$ cat src/rtl/prio_arbiter4_if.sv
// Request/grant bundle between the four requesters and the arbiter.
// The arbiter uses the slave modport; the requester side uses master.
interface prio_arbiter4_if;
    logic [3:0] req;
    logic [3:0] gnt;
    logic [1:0] gnt_id;
    logic       gnt_valid;
    logic       preempt;

    modport master (output req, input gnt, gnt_id, gnt_valid, preempt);
    modport slave  (input req, output gnt, gnt_id, gnt_valid, preempt);
endinterface

$ cat src/rtl/prio_arbiter4.sv
// Registered 4-requester arbiter with grant lock, hold limit and forced release.
// Define PRIO_ARB_ROUND_ROBIN_EN for rotating priority; otherwise fixed 3 > 2 > 1 > 0.
module prio_arbiter4 #(
    parameter int MAX_HOLD = 8,
    parameter int CNT_W    = 8
) (
    input  logic            clk,
    input  logic            rst,
    prio_arbiter4_if.slave  bus
);
    typedef enum logic {IDLE, GRANT} state_t;

    localparam logic [CNT_W-1:0] CNT_MAX = '1;
    localparam logic [CNT_W-1:0] LIMIT   = (MAX_HOLD == 0) ? '0 : CNT_W'(MAX_HOLD - 1);

    state_t           state, state_nxt;
    logic [3:0]       gnt_q, gnt_nxt;
    logic [1:0]       id_q, id_nxt;
    logic             vld_q;
    logic             pre_q, pre_nxt;
    logic [CNT_W-1:0] cnt, cnt_nxt;
    logic [1:0]       lo;
    logic [1:0]       idx;
    logic [1:0]       win_id;
    logic             win_hit;
    logic             own_req;
    logic             others;
    logic             limit_hit;

`ifdef PRIO_ARB_ROUND_ROBIN_EN
    // lo marks the lowest-priority index; it follows the most recent winner.
    always_ff @(posedge clk or posedge rst) begin
        if (rst)
            lo <= 2'd0;
        else if (state == IDLE && win_hit)
            lo <= win_id;
    end
`else
    assign lo = 2'd0;
`endif

    // Search lo-1, lo-2, lo-3, lo; with lo=0 this is the plain encoder order.
    always_comb begin
        win_id  = 2'd0;
        win_hit = 1'b0;
        idx     = 2'd0;
        for (int k = 1; k <= 4; k++) begin
            idx = lo - 2'(k);
            if (!win_hit && bus.req[idx]) begin
                win_id  = idx;
                win_hit = 1'b1;
            end
        end
    end

    assign own_req   = bus.req[id_q];
    assign others    = |(bus.req & ~gnt_q);
    // >= rather than == so a saturated counter still preempts once a rival shows up.
    assign limit_hit = (MAX_HOLD != 0) && (cnt >= LIMIT);

    always_comb begin
        state_nxt = state;
        gnt_nxt   = gnt_q;
        id_nxt    = id_q;
        pre_nxt   = 1'b0;
        cnt_nxt   = cnt;
        case (state)
            IDLE: begin
                gnt_nxt = 4'b0000;
                id_nxt  = 2'd0;
                if (win_hit) begin
                    state_nxt = GRANT;
                    gnt_nxt   = 4'b0001 << win_id;
                    id_nxt    = win_id;
                    cnt_nxt   = '0;
                end
            end
            GRANT: begin
                if (!own_req) begin
                    state_nxt = IDLE;
                    gnt_nxt   = 4'b0000;
                    id_nxt    = 2'd0;
                end else if (limit_hit && others) begin
                    state_nxt = IDLE;
                    gnt_nxt   = 4'b0000;
                    id_nxt    = 2'd0;
                    pre_nxt   = 1'b1;
                end else if (cnt != CNT_MAX) begin
                    cnt_nxt = cnt + 1'b1;
                end
            end
            default: state_nxt = IDLE;
        endcase
    end

    always_ff @(posedge clk or posedge rst) begin
        if (rst) begin
            state <= IDLE;
            gnt_q <= 4'b0000;
            id_q  <= 2'd0;
            vld_q <= 1'b0;
            pre_q <= 1'b0;
            cnt   <= '0;
        end else begin
            state <= state_nxt;
            gnt_q <= gnt_nxt;
            id_q  <= id_nxt;
            vld_q <= |gnt_nxt;
            pre_q <= pre_nxt;
            cnt   <= cnt_nxt;
        end
    end

    assign bus.gnt       = gnt_q;
    assign bus.gnt_id    = id_q;
    assign bus.gnt_valid = vld_q;
    assign bus.preempt   = pre_q;
endmodule

$ cat src/flat_wrapper.sv
// flat-port wrapper written by rule: the top's interface ports become plain ports
module prio_arbiter4_flat 
#(
    parameter int MAX_HOLD = 8,
    parameter int CNT_W    = 8
)
  (clk, rst, bus_req, bus_gnt, bus_gnt_id, bus_gnt_valid, bus_preempt);
  prio_arbiter4_if bus_i ();
  input  logic clk;
  input  logic rst;
  input wire logic [$bits(bus_i.req)-1:0] bus_req;
  output wire logic [$bits(bus_i.gnt)-1:0] bus_gnt;
  output wire logic [$bits(bus_i.gnt_id)-1:0] bus_gnt_id;
  output wire logic [$bits(bus_i.gnt_valid)-1:0] bus_gnt_valid;
  output wire logic [$bits(bus_i.preempt)-1:0] bus_preempt;
  assign bus_i.req = bus_req;
  assign bus_gnt = bus_i.gnt;
  assign bus_gnt_id = bus_i.gnt_id;
  assign bus_gnt_valid = bus_i.gnt_valid;
  assign bus_preempt = bus_i.preempt;
  prio_arbiter4 #(.MAX_HOLD(MAX_HOLD), .CNT_W(CNT_W)) u_core (.clk(clk), .rst(rst), .bus(bus_i));
endmodule
$ cat config.mk
export PLATFORM = ihp-sg13g2
export DESIGN_NAME = prio_arbiter4_flat
export DESIGN_NICKNAME = d
export VERILOG_FILES = /design/src/rtl/prio_arbiter4_if.sv /design/src/rtl/prio_arbiter4.sv /design/src/flat_wrapper.sv
export SDC_FILE = /design/constraint.sdc
export NUM_CORES = 1
export LEC_CHECK = 0
export BUFFER_PORTS_ARGS = -buffer_cell sg13g2_buf_2
export CORE_AREA = 25 25 88 91
export DETAILED_ROUTE_END_ITERATION = 16
export DIE_AREA = 0 0 113 116
export PLACE_DENSITY = 0.67
export SETUP_SLACK_MARGIN = 0.1
export SLEW_MARGIN = 40
export SYNTH_ARGS = -nofsm -noshare
export SYNTH_HDL_FRONTEND = slang
export SYNTH_SLANG_ARGS = --single-unit
$ cat constraint.sdc
create_clock -name clk -period 1.29 [get_ports clk]
set_clock_uncertainty 0.2 [all_clocks]
set_input_delay 0.1935 -clock clk [delete_from_list [all_inputs] [get_ports clk]]
set_output_delay 0.1935 -clock clk [all_outputs]
set_load 0.02 [all_outputs]
==> metrics.cfg, run 1 <==
[power_and_ir_drop]
switching_share=0.295
pwr-share-comb=0.370
cellLeakagePower_uw=0.128
ir_drop_mv=6.69
powerDensity_nw_per_um2=894
seqPwrFrac=0.522
intPower_uw=1350
clock_power_share=0.108
p_switching_uw=564

[die]
ios=14
die-area_um2=13100
nWellTaps=0
rows=17
die_h_um=116
die_w_um=113
start_util=0.425
core_area_um2=4010

[outcome]
violations=setup timing
status=complete, but fails checks

[setup_path]
critPathSlowestCell=dfrbpq_2
endpoint=u_core.cnt[0]
required_ns=1.16
path_max_fanout=5
cp.arrival_ns=1.17
worstReg2RegStart=u_core.cnt[3]
slowest_delay_ns=0.20
r2r_setup_slack_ns=-0.01
critPathKind=flop to flop
endpoint_kind=flop
reg2reg_depth=6
critPathLaunchType=flop
crit_start=u_core.cnt[3]
path_cells=nor4_2 -> nand3b_1 -> a221oi_1 -> buf_2 -> nor2b_2 -> mux2_1
r2r-end=u_core.cnt[0]

[detailed_routing]
wl_metal2_mm=2.15
route.metal4.wl_um=75
dr.max_layer_used=Metal4
drtIter0Drc=60
post-route-drc-count=0
post_drt_via_cell_ratio=5.88
dr.pass1.iters=4
detail-route-antenna-nets=0
wl_per_cell_um=22.9
vias=900
routed_wl_mm=3.50
metal3_length_mm=1.27

[placed_design]
io_buffers=13
post-place-ws_ns=-0.0181
gp_congestion=0.466
dpl.hpwl_mm=2.59
dp.cells=135

[cells_and_area]
post-route-util=0.533
nets=158
fillCellCount=228
diodes=0
drive_gt1_frac=0.255
stdcell_count=153
synthToLayoutAreaGrowth_pct=25.6

[grt]
grt_antenna_before_repair=0
grtUsageTotal=0.0382
grt_max_degree=9
overflow=0
grt_pass1_wl_mm=5.49
grt_pass1_vias=867

[timing]
worstMarginPinSlew_ns=0.208
final_hold_viol_count=0
period_share=1.01
finalMaxSlewViolations=0
fmax_mhz=769
setup_viol=4
rsz0062_at_grt=yes
period_minus_slack_ns=1.30
worst_slack_ns=-0.0101
drv_fanout=0
slew_headroom=0.917
holdWs_ns=0.0698

[synth]
synth_compound_area_frac=0.132
ys_ff_latch=17
synth_warnings=1
synth.distinct_cells=27
syn_inst=100
ys_seq_area_frac=0.489
synth_ff_type=dfrbpq_1
yosys.area.top_type=dfrbpq_1
synth.area.top_cells=dfrbpq_1, nand3b_1, nand2_1
synthSimpleGateAreaFrac=0.298
synth_comb_area_leader=simple AND/OR/NAND/NOR gates
syn_nets=106
syn_avg_cell_area_um2=17.0
synth_top_area_frac=0.489
synthMuxAreaShare=0.0320
synth_area_um2=1700
synth-xor-area-share=0

[clock_tree]
clock-root-buffer=buf_2
htreeDepth=2
clockBufferDepth=2
clk_latency_ns=0.20
cts_buffers=5
clkTransAtPathRegs_ns=0.07
cts_tree=built
numClockSinks=17

[flow_run]
maxCapViolations=0

[worst_hold_path]
hold_path.class=input port to flop

## layout make-up
| type | count | area, um2 | share of cell area |
|---|---|---|---|
| clock inverters | 3 | 16.3 | 0.00763 |
| multi-input cells | 73 | 793 | 0.371 |
| clock buffers | 5 | 45.4 | 0.0212 |
| flip-flops and latches | 17 | 853 | 0.399 |
| repair buffers | 48 | 394 | 0.184 |
| inverters | 7 | 38.1 | 0.0178 |
## what timing repair did
action                                  CTS  global route
endpoints found under the hold margin     1             0
gates resized for setup                   4             2
pin swaps                                 5             5
endpoints found under the setup margin   16            16
setup buffers                             4             5
hold buffers                              1             0
## cells by family (layout without fill, tap and decap cells)
group	count (synthesis)	after routing
multiplexers	3	3
flip-flops	17	17
buffers and inverters	10	63
AND/OR/NAND/NOR	49	49
AO/OA/AOI/OAI	21	21
## layer usage
layer	vias to the layer above	global-route usage
Metal1	479	-
Metal2	401	0.106
Metal3	20	0.0524
Metal4	0	0
Metal5	-	0
## worst min path at each step
stage,depth (start not counted),from,slack [ns],to
4_1_cts,4,bus_req[1],0.06,u_core.bus.gnt[1]
3_3_place_gp,2,u_core.bus.gnt_id[0],0.10,u_core.bus.gnt_id[0]
6_report,4,bus_req[2],0.07,u_core.bus.gnt[2]
5_1_grt,2,rst,0.09,u_core.cnt[3]
2_1_floorplan,1,u_core.cnt[7],0.08,u_core.cnt[7]
3_5_place_dp,2,u_core.bus.gnt[0],0.09,u_core.bus.gnt[0]
## sequential cells by signal (all words and copies together) (netlist names)
register / count
u_core.state: 1
u_core.bus.gnt_id: 2
u_core.bus.gnt: 4
u_core.bus.gnt_valid: 1
u_core.cnt: 8
u_core.bus.preempt: 1
## worst max-delay path, delay by kind of cell, from the launching register on
kind	cells	cell delay (ns)
multiplexers	1	0.11
buffers and inverters	1	0.14
AO/OA/AOI/OAI	1	0.18
flip-flops	1	0.20
AND/OR/NAND/NOR	3	0.36
## cell usage in the layout (no fill, tap or decap), types with 4 or more instances in the layout
master	Yosys	layout
nand2b_1	4	4
nor4_1	4	4
nand2_1	11	11
a22oi_1	6	6
buf_2	0	21
o21ai_1	5	5
inv_1	7	10
dfrbpq_1	17	6
a21o_1	5	5
dfrbpq_2	0	11
nand3b_1	7	7
buf_1	1	30
## per-stage QoR
stage               total power [uW]  setup TNS, ns  instance area (um2)
finish                          1910        -0.0218                 2140
global route                    2030         -0.503                 2140
CTS                             1880              0                 2090
detailed placement              1650        -0.0437                 1980
global placement                1650        -0.0731                 1980
floorplan                       1440              0                 1720
## Yosys cell counts (all sizes together) (3+ instances only)
cell type / number
nand2b: 6
a21oi: 4
nor4: 5
inv: 7
dfrbpq: 17
o21ai: 5
nand4: 3
a22oi: 6
buf: 3
mux2: 3
a21o: 5
nand3b: 7
nor3: 3
nand2: 11
nand3: 3
## power groups by stage
stage / sequential [uW] / clock, uW / combinational [uW]
after floorplan: 1050 / 0 / 390
final: 999 / 207 / 707
after detailed placement: 1020 / 0 / 637
after global placement: 1010 / 0 / 635
after CTS: 1000 / 213 / 670
after global routing: 1010 / 236 / 781
Note: power is estimated with default switching activity, not from simulation.
==> inputs of run 2 (changes only) <==
CTS_BUF_LIST = sg13g2_buf_16   (was unset)
CTS_CLUSTER_SIZE = 4   (was unset)
==> run 2 against run 1 <==
Effect of this change:
- the run still ends with setup timing unresolved
- routed wire length down 0.71%
- power is 28% higher
- final cell count shrank 2.6%
- die area unchanged
- count of clock-buffer cells in the layout unchanged
- first-iteration DRC count is 12% lower
- via count rose by 1.6%
- sequential cell count unchanged
- global-route usage shrank 0.11 points
- critical path depth did not move
- hold slack better by 0.0069 ns
==> metrics.cfg, run 2 (synthesis results as in run 1) <==
[grt]
grt_use_metal4=0  ; unchanged
grt_max_degree=9  ; unchanged
metal2_usage=0.103  ; -0.00246
overflow=0  ; unchanged
grtUsagemetal3=0.0504  ; -0.00196
grt_pass1_vias=866  ; -0.12%
grt_antenna_before_repair=0  ; unchanged
busiest_layer=Metal2
grtUsageTotal=0.0371  ; -0.00110
grt_pass1_wl_mm=5.34  ; -2.9%

[setup_path]
required_ns=1.10  ; -0.06 ns
critPathKind=flop to flop
cp.arrival_ns=1.16  ; about the same
path_max_fanout=5  ; unchanged
endpoint_kind=flop
r2r_setup_slack_ns=-0.05  ; -0.04 ns
critPathLaunchType=flop

[die]
die_h_um=116  ; unchanged
die-area_um2=13100  ; unchanged
start_util=0.425  ; unchanged
rows=17  ; unchanged
die_w_um=113  ; unchanged
ios=14  ; unchanged
nWellTaps=0  ; unchanged
core_area_um2=4010  ; unchanged

[detailed_routing]
routed_wl_mm=3.48  ; -0.71%
wl_metal2_mm=2.08  ; -3.3%
wl_per_cell_um=23.3  ; +2.0%
route.metal4.wl_um=128  ; +71%
post-route-drc-count=0  ; unchanged
detail-route-antenna-nets=0  ; unchanged
dr.pass1.iters=4  ; unchanged
metal3_length_mm=1.26  ; -0.94%
drtIter0Drc=53  ; -12%
post_drt_via_cell_ratio=6.13  ; +4.3%
vias=914  ; +1.6%

[placed_design]
io_buffers=13  ; unchanged
dpl.hpwl_mm=2.59  ; unchanged
gp_congestion=0.466  ; unchanged
dp.cells=135  ; unchanged

[power_and_ir_drop]
switching_share=0.258  ; -0.0373
powerDensity_nw_per_um2=1070  ; +20%
p_switching_uw=633  ; +12%
seqPwrFrac=0.411  ; -0.111
pwr-share-comb=0.280  ; -0.090
clock_power_share=0.309  ; +0.201
intPower_uw=1820  ; +35%
ir_drop_mv=11.1  ; +65%
cellLeakagePower_uw=0.124  ; -3.0%

[timing]
finalMaxSlewViolations=0  ; unchanged
drv_fanout=0  ; unchanged
slew_headroom=0.917  ; about the same
period_share=1.04  ; +0.0323
final_hold_viol_count=0  ; unchanged
period_minus_slack_ns=1.34  ; +0.0417 ns
worstMarginPinSlew_ns=0.208  ; +0.000876 ns
fin_tns_setup_ns=-0.252  ; -0.230 ns
setup_viol=7  ; +3
rsz0062_at_grt=yes
worst_slack_ns=-0.0518  ; -0.0417 ns
fmax_mhz=745  ; -3.1%

[outcome]
violations=setup timing
status=complete, but fails checks

[cells_and_area]
largest_register_ffs=8  ; unchanged
nets=154  ; -2.5%
fillCellCount=217  ; -4.8%
diodes=0  ; unchanged
final_common_cell=buf_1
layout_common_cells=buf_1, buf_2, nand2_1
regMostFlops=u_core.cnt
stdcell_count=149  ; -2.6%
multi_input_area_um2=804  ; +1.4%
drive_gt1_frac=0.248  ; -0.00658
synthToLayoutAreaGrowth_pct=34.3
register_area_um2=849  ; -0.43%

[clock_tree]
cts_buffers=5  ; unchanged
clock-root-buffer=buf_16
clkTransAtPathRegs_ns=0.02  ; -0.05 ns
htreeDepth=2  ; unchanged
clk_latency_ns=0.13  ; -0.07 ns
clockBufferDepth=2  ; unchanged
cts_tree=built
numClockSinks=17  ; unchanged

[worst_hold_path]
hold_path.class=input port to flop

[flow_run]
maxCapViolations=0  ; unchanged

## run 2: cell count changes in the layout (fill, tap and decap cells not counted), sizes merged
cell / previous run / this run
buf: 52 / 49
dlygate4sd3: 1 / 0
## run 2: worst max-delay path, stage by stage, from the launching register on
cell      delay [ns]
dfrbpq_2        0.18
nor4_2          0.15
nand3b_1        0.17
a221oi_1        0.21
buf_2           0.15
nor2b_2         0.06
a21o_1          0.11
## run 2: area by class of cell
| cell class | count | area share |
|---|---|---|
| flip-flops and latches | 17 | 0.371 |
| multi-input cells | 73 | 0.351 |
| repair buffers | 44 | 0.155 |
| clock buffers | 5 | 0.0991 |
| inverters | 7 | 0.0167 |
| clock inverters | 3 | 0.00714 |
## run 2: through the flow
step | instance area, um2 | hold slack [ns] | util | worst slack, ns | total power, uW
6_report | 2290 | 0.0767 | 0.571 | -0.0518 | 2460
5_1_grt | 2290 | 0.0892 | 0.571 | -0.126 | 2580
4_1_cts | 2240 | 0.0741 | 0.557 | 0.0109 | 2420
3_5_place_dp | 1980 | 0.0940 | 0.493 | -0.0181 | 1650
3_3_place_gp | 1980 | 0.100 | 0.493 | -0.0235 | 1650
2_1_floorplan | 1720 | 0.0778 | - | 0.0294 | 1440
## run 2: power groups by stage
| stage | clock network (uW) | registers (uW) | logic [uW] |
|---|---|---|---|
| after floorplan | 0 | 1050 | 390 |
| after global placement | 0 | 1010 | 635 |
| after detailed placement | 0 | 1020 | 637 |
| after CTS | 765 | 1010 | 648 |
| after global routing | 791 | 1030 | 759 |
| final | 759 | 1010 | 688 |
## run 2: path summary, 6_finish.rpt
| check | cells after the start | from | endpoint |
|---|---|---|---|
| max reg2reg | 6 | u_core.cnt[4] | u_core.cnt[5] |
| min | 3 | bus_req[0] | u_core.bus.gnt[0] |
| max | 6 | u_core.cnt[4] | u_core.cnt[5] |
| max in group asynchronous | 3 | rst | u_core.bus.gnt_id[1] |
| min reg2reg | 2 | u_core.bus.gnt[0] | u_core.bus.gnt[0] |
| min in group asynchronous | 2 | rst | u_core.cnt[3] |
## run 2: repair_timing
action / CTS / global route
hold buffers: 0 / 0
resized for setup: 1 / 4
pin swaps: 4 / 6
endpoints found under the setup margin: 16 / 16
setup buffers: 2 / 4
## run 2: layer usage
metal | share of wire | vias up
Metal5 | 0.0014 | -
Metal4 | 0.037 | 2
Metal3 | 0.36 | 30
Metal2 | 0.60 | 406
Metal1 | - | 476
==> inputs of run 3 (changes only) <==
HOLD_SLACK_MARGIN = 0.02   (was unset)
TNS_END_PERCENT = 50   (was unset)
==> run 3 against run 2 <==
Effect of this change:
- the flow still finishes with violations (setup timing)
- die area unchanged
- register-to-register slack got worse by 0.04 ns
- largest cell class unchanged
- power about the same
- via count decreased by 1.6%
- largest power group unchanged
- final cell count unchanged
- non-clock buffer count unchanged
- critical endpoint unchanged
==> metrics.cfg, run 3 (synthesis results as in run 1) <==
[power_and_ir_drop]
ir_drop_mv=11.0  ; -0.40%
cellLeakagePower_uw=0.124  ; unchanged
powerDensity_nw_per_um2=1070  ; about the same

[cells_and_area]
stdcell_count=149  ; unchanged
synthToLayoutAreaGrowth_pct=34.3  ; unchanged
largest_register_ffs=8  ; unchanged
layout_common_cells=buf_1, buf_2, nand2_1
drive_gt1_frac=0.248  ; unchanged
final_common_cell=buf_1
diodes=0  ; unchanged
regMostFlops=u_core.cnt
nets=154  ; unchanged

[grt]
grtUsageTotal=0.0371  ; unchanged
grt_antenna_before_repair=0  ; unchanged
grt_max_degree=9  ; unchanged
overflow=0  ; unchanged
grt_pass1_vias=864  ; -0.23%
grt_pass1_wl_mm=5.34  ; unchanged

[clock_tree]
clock-root-buffer=buf_16
cts_buffers=5  ; unchanged
numClockSinks=17  ; unchanged
clkTransAtPathRegs_ns=0.02  ; about the same
htreeDepth=2  ; unchanged
cts_tree=built
clk_latency_ns=0.13  ; about the same
clockBufferDepth=2  ; unchanged

[detailed_routing]
vias=899  ; -1.6%
post_drt_via_cell_ratio=6.03  ; -1.6%
wl_per_cell_um=23.4  ; +0.26%
routed_wl_mm=3.48  ; +0.26%
post-route-drc-count=0  ; unchanged
route.metal4.wl_um=102  ; -20%
drtIter0Drc=51  ; -3.8%
detail-route-antenna-nets=0  ; unchanged
dr.pass1.iters=4  ; unchanged
metal3_length_mm=1.27  ; +0.79%
wl_metal2_mm=2.11  ; +1.5%

[placed_design]
gp_congestion=0.466  ; unchanged
post-place-ws_ns=-0.0181  ; unchanged
dp.cells=135  ; unchanged
io_buffers=13  ; unchanged
dpl.hpwl_mm=2.59  ; unchanged

[worst_hold_path]
hold_path_depth=3  ; unchanged
hold_path.class=input port to flop
whs_endpoint=u_core.bus.gnt[0]
min_from=bus_req[0]

[setup_path]
critPathSlowestCell=a221oi_1
worstReg2RegStart=u_core.cnt[4]
cp.arrival_ns=1.19  ; +0.03 ns
path_max_fanout=5  ; unchanged
endpoint_kind=flop
r2r_setup_slack_ns=-0.09  ; -0.04 ns
critPathLaunchType=flop
required_ns=1.10  ; about the same
r2r-end=u_core.cnt[5]
reg2reg_depth=6  ; unchanged
slowest_delay_ns=0.23  ; +0.02 ns
critPathKind=flop to flop
path_cells=nor4_2 -> nand3b_1 -> a221oi_1 -> buf_2 -> nor2b_2 -> a21o_1

[timing]
rsz0062_at_grt=yes
worst_slack_ns=-0.0871  ; -0.0353 ns
slew_headroom=0.917  ; about the same
finalMaxSlewViolations=0  ; unchanged
setup_viol=7  ; unchanged
worstMarginPinSlew_ns=0.208  ; -0.0000465 ns
final_hold_viol_count=0  ; unchanged
drv_fanout=0  ; unchanged
period_share=1.07  ; +0.0274
fmax_mhz=726  ; -2.6%
period_minus_slack_ns=1.38  ; +0.0353 ns

[outcome]
status=complete, but fails checks
violations=setup timing

[die]
die_w_um=113  ; unchanged
die_h_um=116  ; unchanged
ios=14  ; unchanged
rows=17  ; unchanged
nWellTaps=0  ; unchanged
core_area_um2=4010  ; unchanged
die-area_um2=13100  ; unchanged
start_util=0.425  ; unchanged

[flow_run]
maxCapViolations=0  ; unchanged

[run 3: cell counts in the layout (fill, tap and decap cells not counted)]
Identical to the previous run, type by type.
[run 3: layout make-up]
type	instances	area [um2]
Clock inverter	3	16.3
Sequential cell	17	849
Clock buffer	5	227
Timing Repair Buffer	44	354
Fill cell	217	1720
Inverter	7	38.1
Multi-Input combinational cell	73	804
[run 3: repair_timing]
action | 4_1_cts | 5_1_grt
hold buffers | 0 | 0
pin swaps | 4 | 6
setup endpoints to repair | 16 | 16
setup buffers | 2 | 4
gates resized for setup | 1 | 4
[run 3: metal layers]
| metal | up-vias | global-route usage | share of wire |
|---|---|---|---|
| Metal1 | 475 | - | - |
| Metal4 | 0 | 0 | 0.029 |
| Metal3 | 24 | 0.0504 | 0.36 |
| Metal2 | 400 | 0.103 | 0.61 |
| Metal5 | - | 0 | 0 |
[run 3: worst max-delay path, delay by kind of cell (launching register included)]
kind / cells / cell delay [ns]
AOI/OAI and AO/OA: 2 / 0.34
buffers and inverters: 1 / 0.16
DFF: 1 / 0.18
and+or+nand+nor: 3 / 0.38
[run 3: metrics by stage]
| step | TNS [ns] | hold WS [ns] | cell area, um2 | total power (uW) | utilization |
|---|---|---|---|---|---|
| 2_1_floorplan | 0 | 0.0778 | 1720 | 1440 | - |
| 3_3_place_gp | -0.0731 | 0.100 | 1980 | 1650 | 0.493 |
| 3_5_place_dp | -0.0437 | 0.0940 | 1980 | 1650 | 0.493 |
| 4_1_cts | 0 | 0.0741 | 2240 | 2420 | 0.557 |
| 5_1_grt | -1.16 | 0.0892 | 2290 | 2580 | 0.571 |
| 6_report | -0.499 | 0.0776 | 2290 | 2460 | 0.571 |
[run 3: where the power goes]
part           internal (uW)  switching, uW
logic                    322            367
clock network            570            187
registers                932           78.8
[run 3: worst max path at each step]
stage	depth (start not counted)	startpoint	end	slack (ns)
floorplan	5	u_core.bus.gnt[0]	u_core.cnt[0]	0.03
global placement	6	u_core.cnt[3]	u_core.cnt[0]	-0.02
detailed placement	6	bus_req[3]	u_core.cnt[6]	-0.02
CTS	6	u_core.cnt[4]	u_core.cnt[6]	0.01
global route	6	u_core.cnt[4]	u_core.cnt[0]	-0.13
finish	6	u_core.cnt[4]	u_core.cnt[5]	-0.09
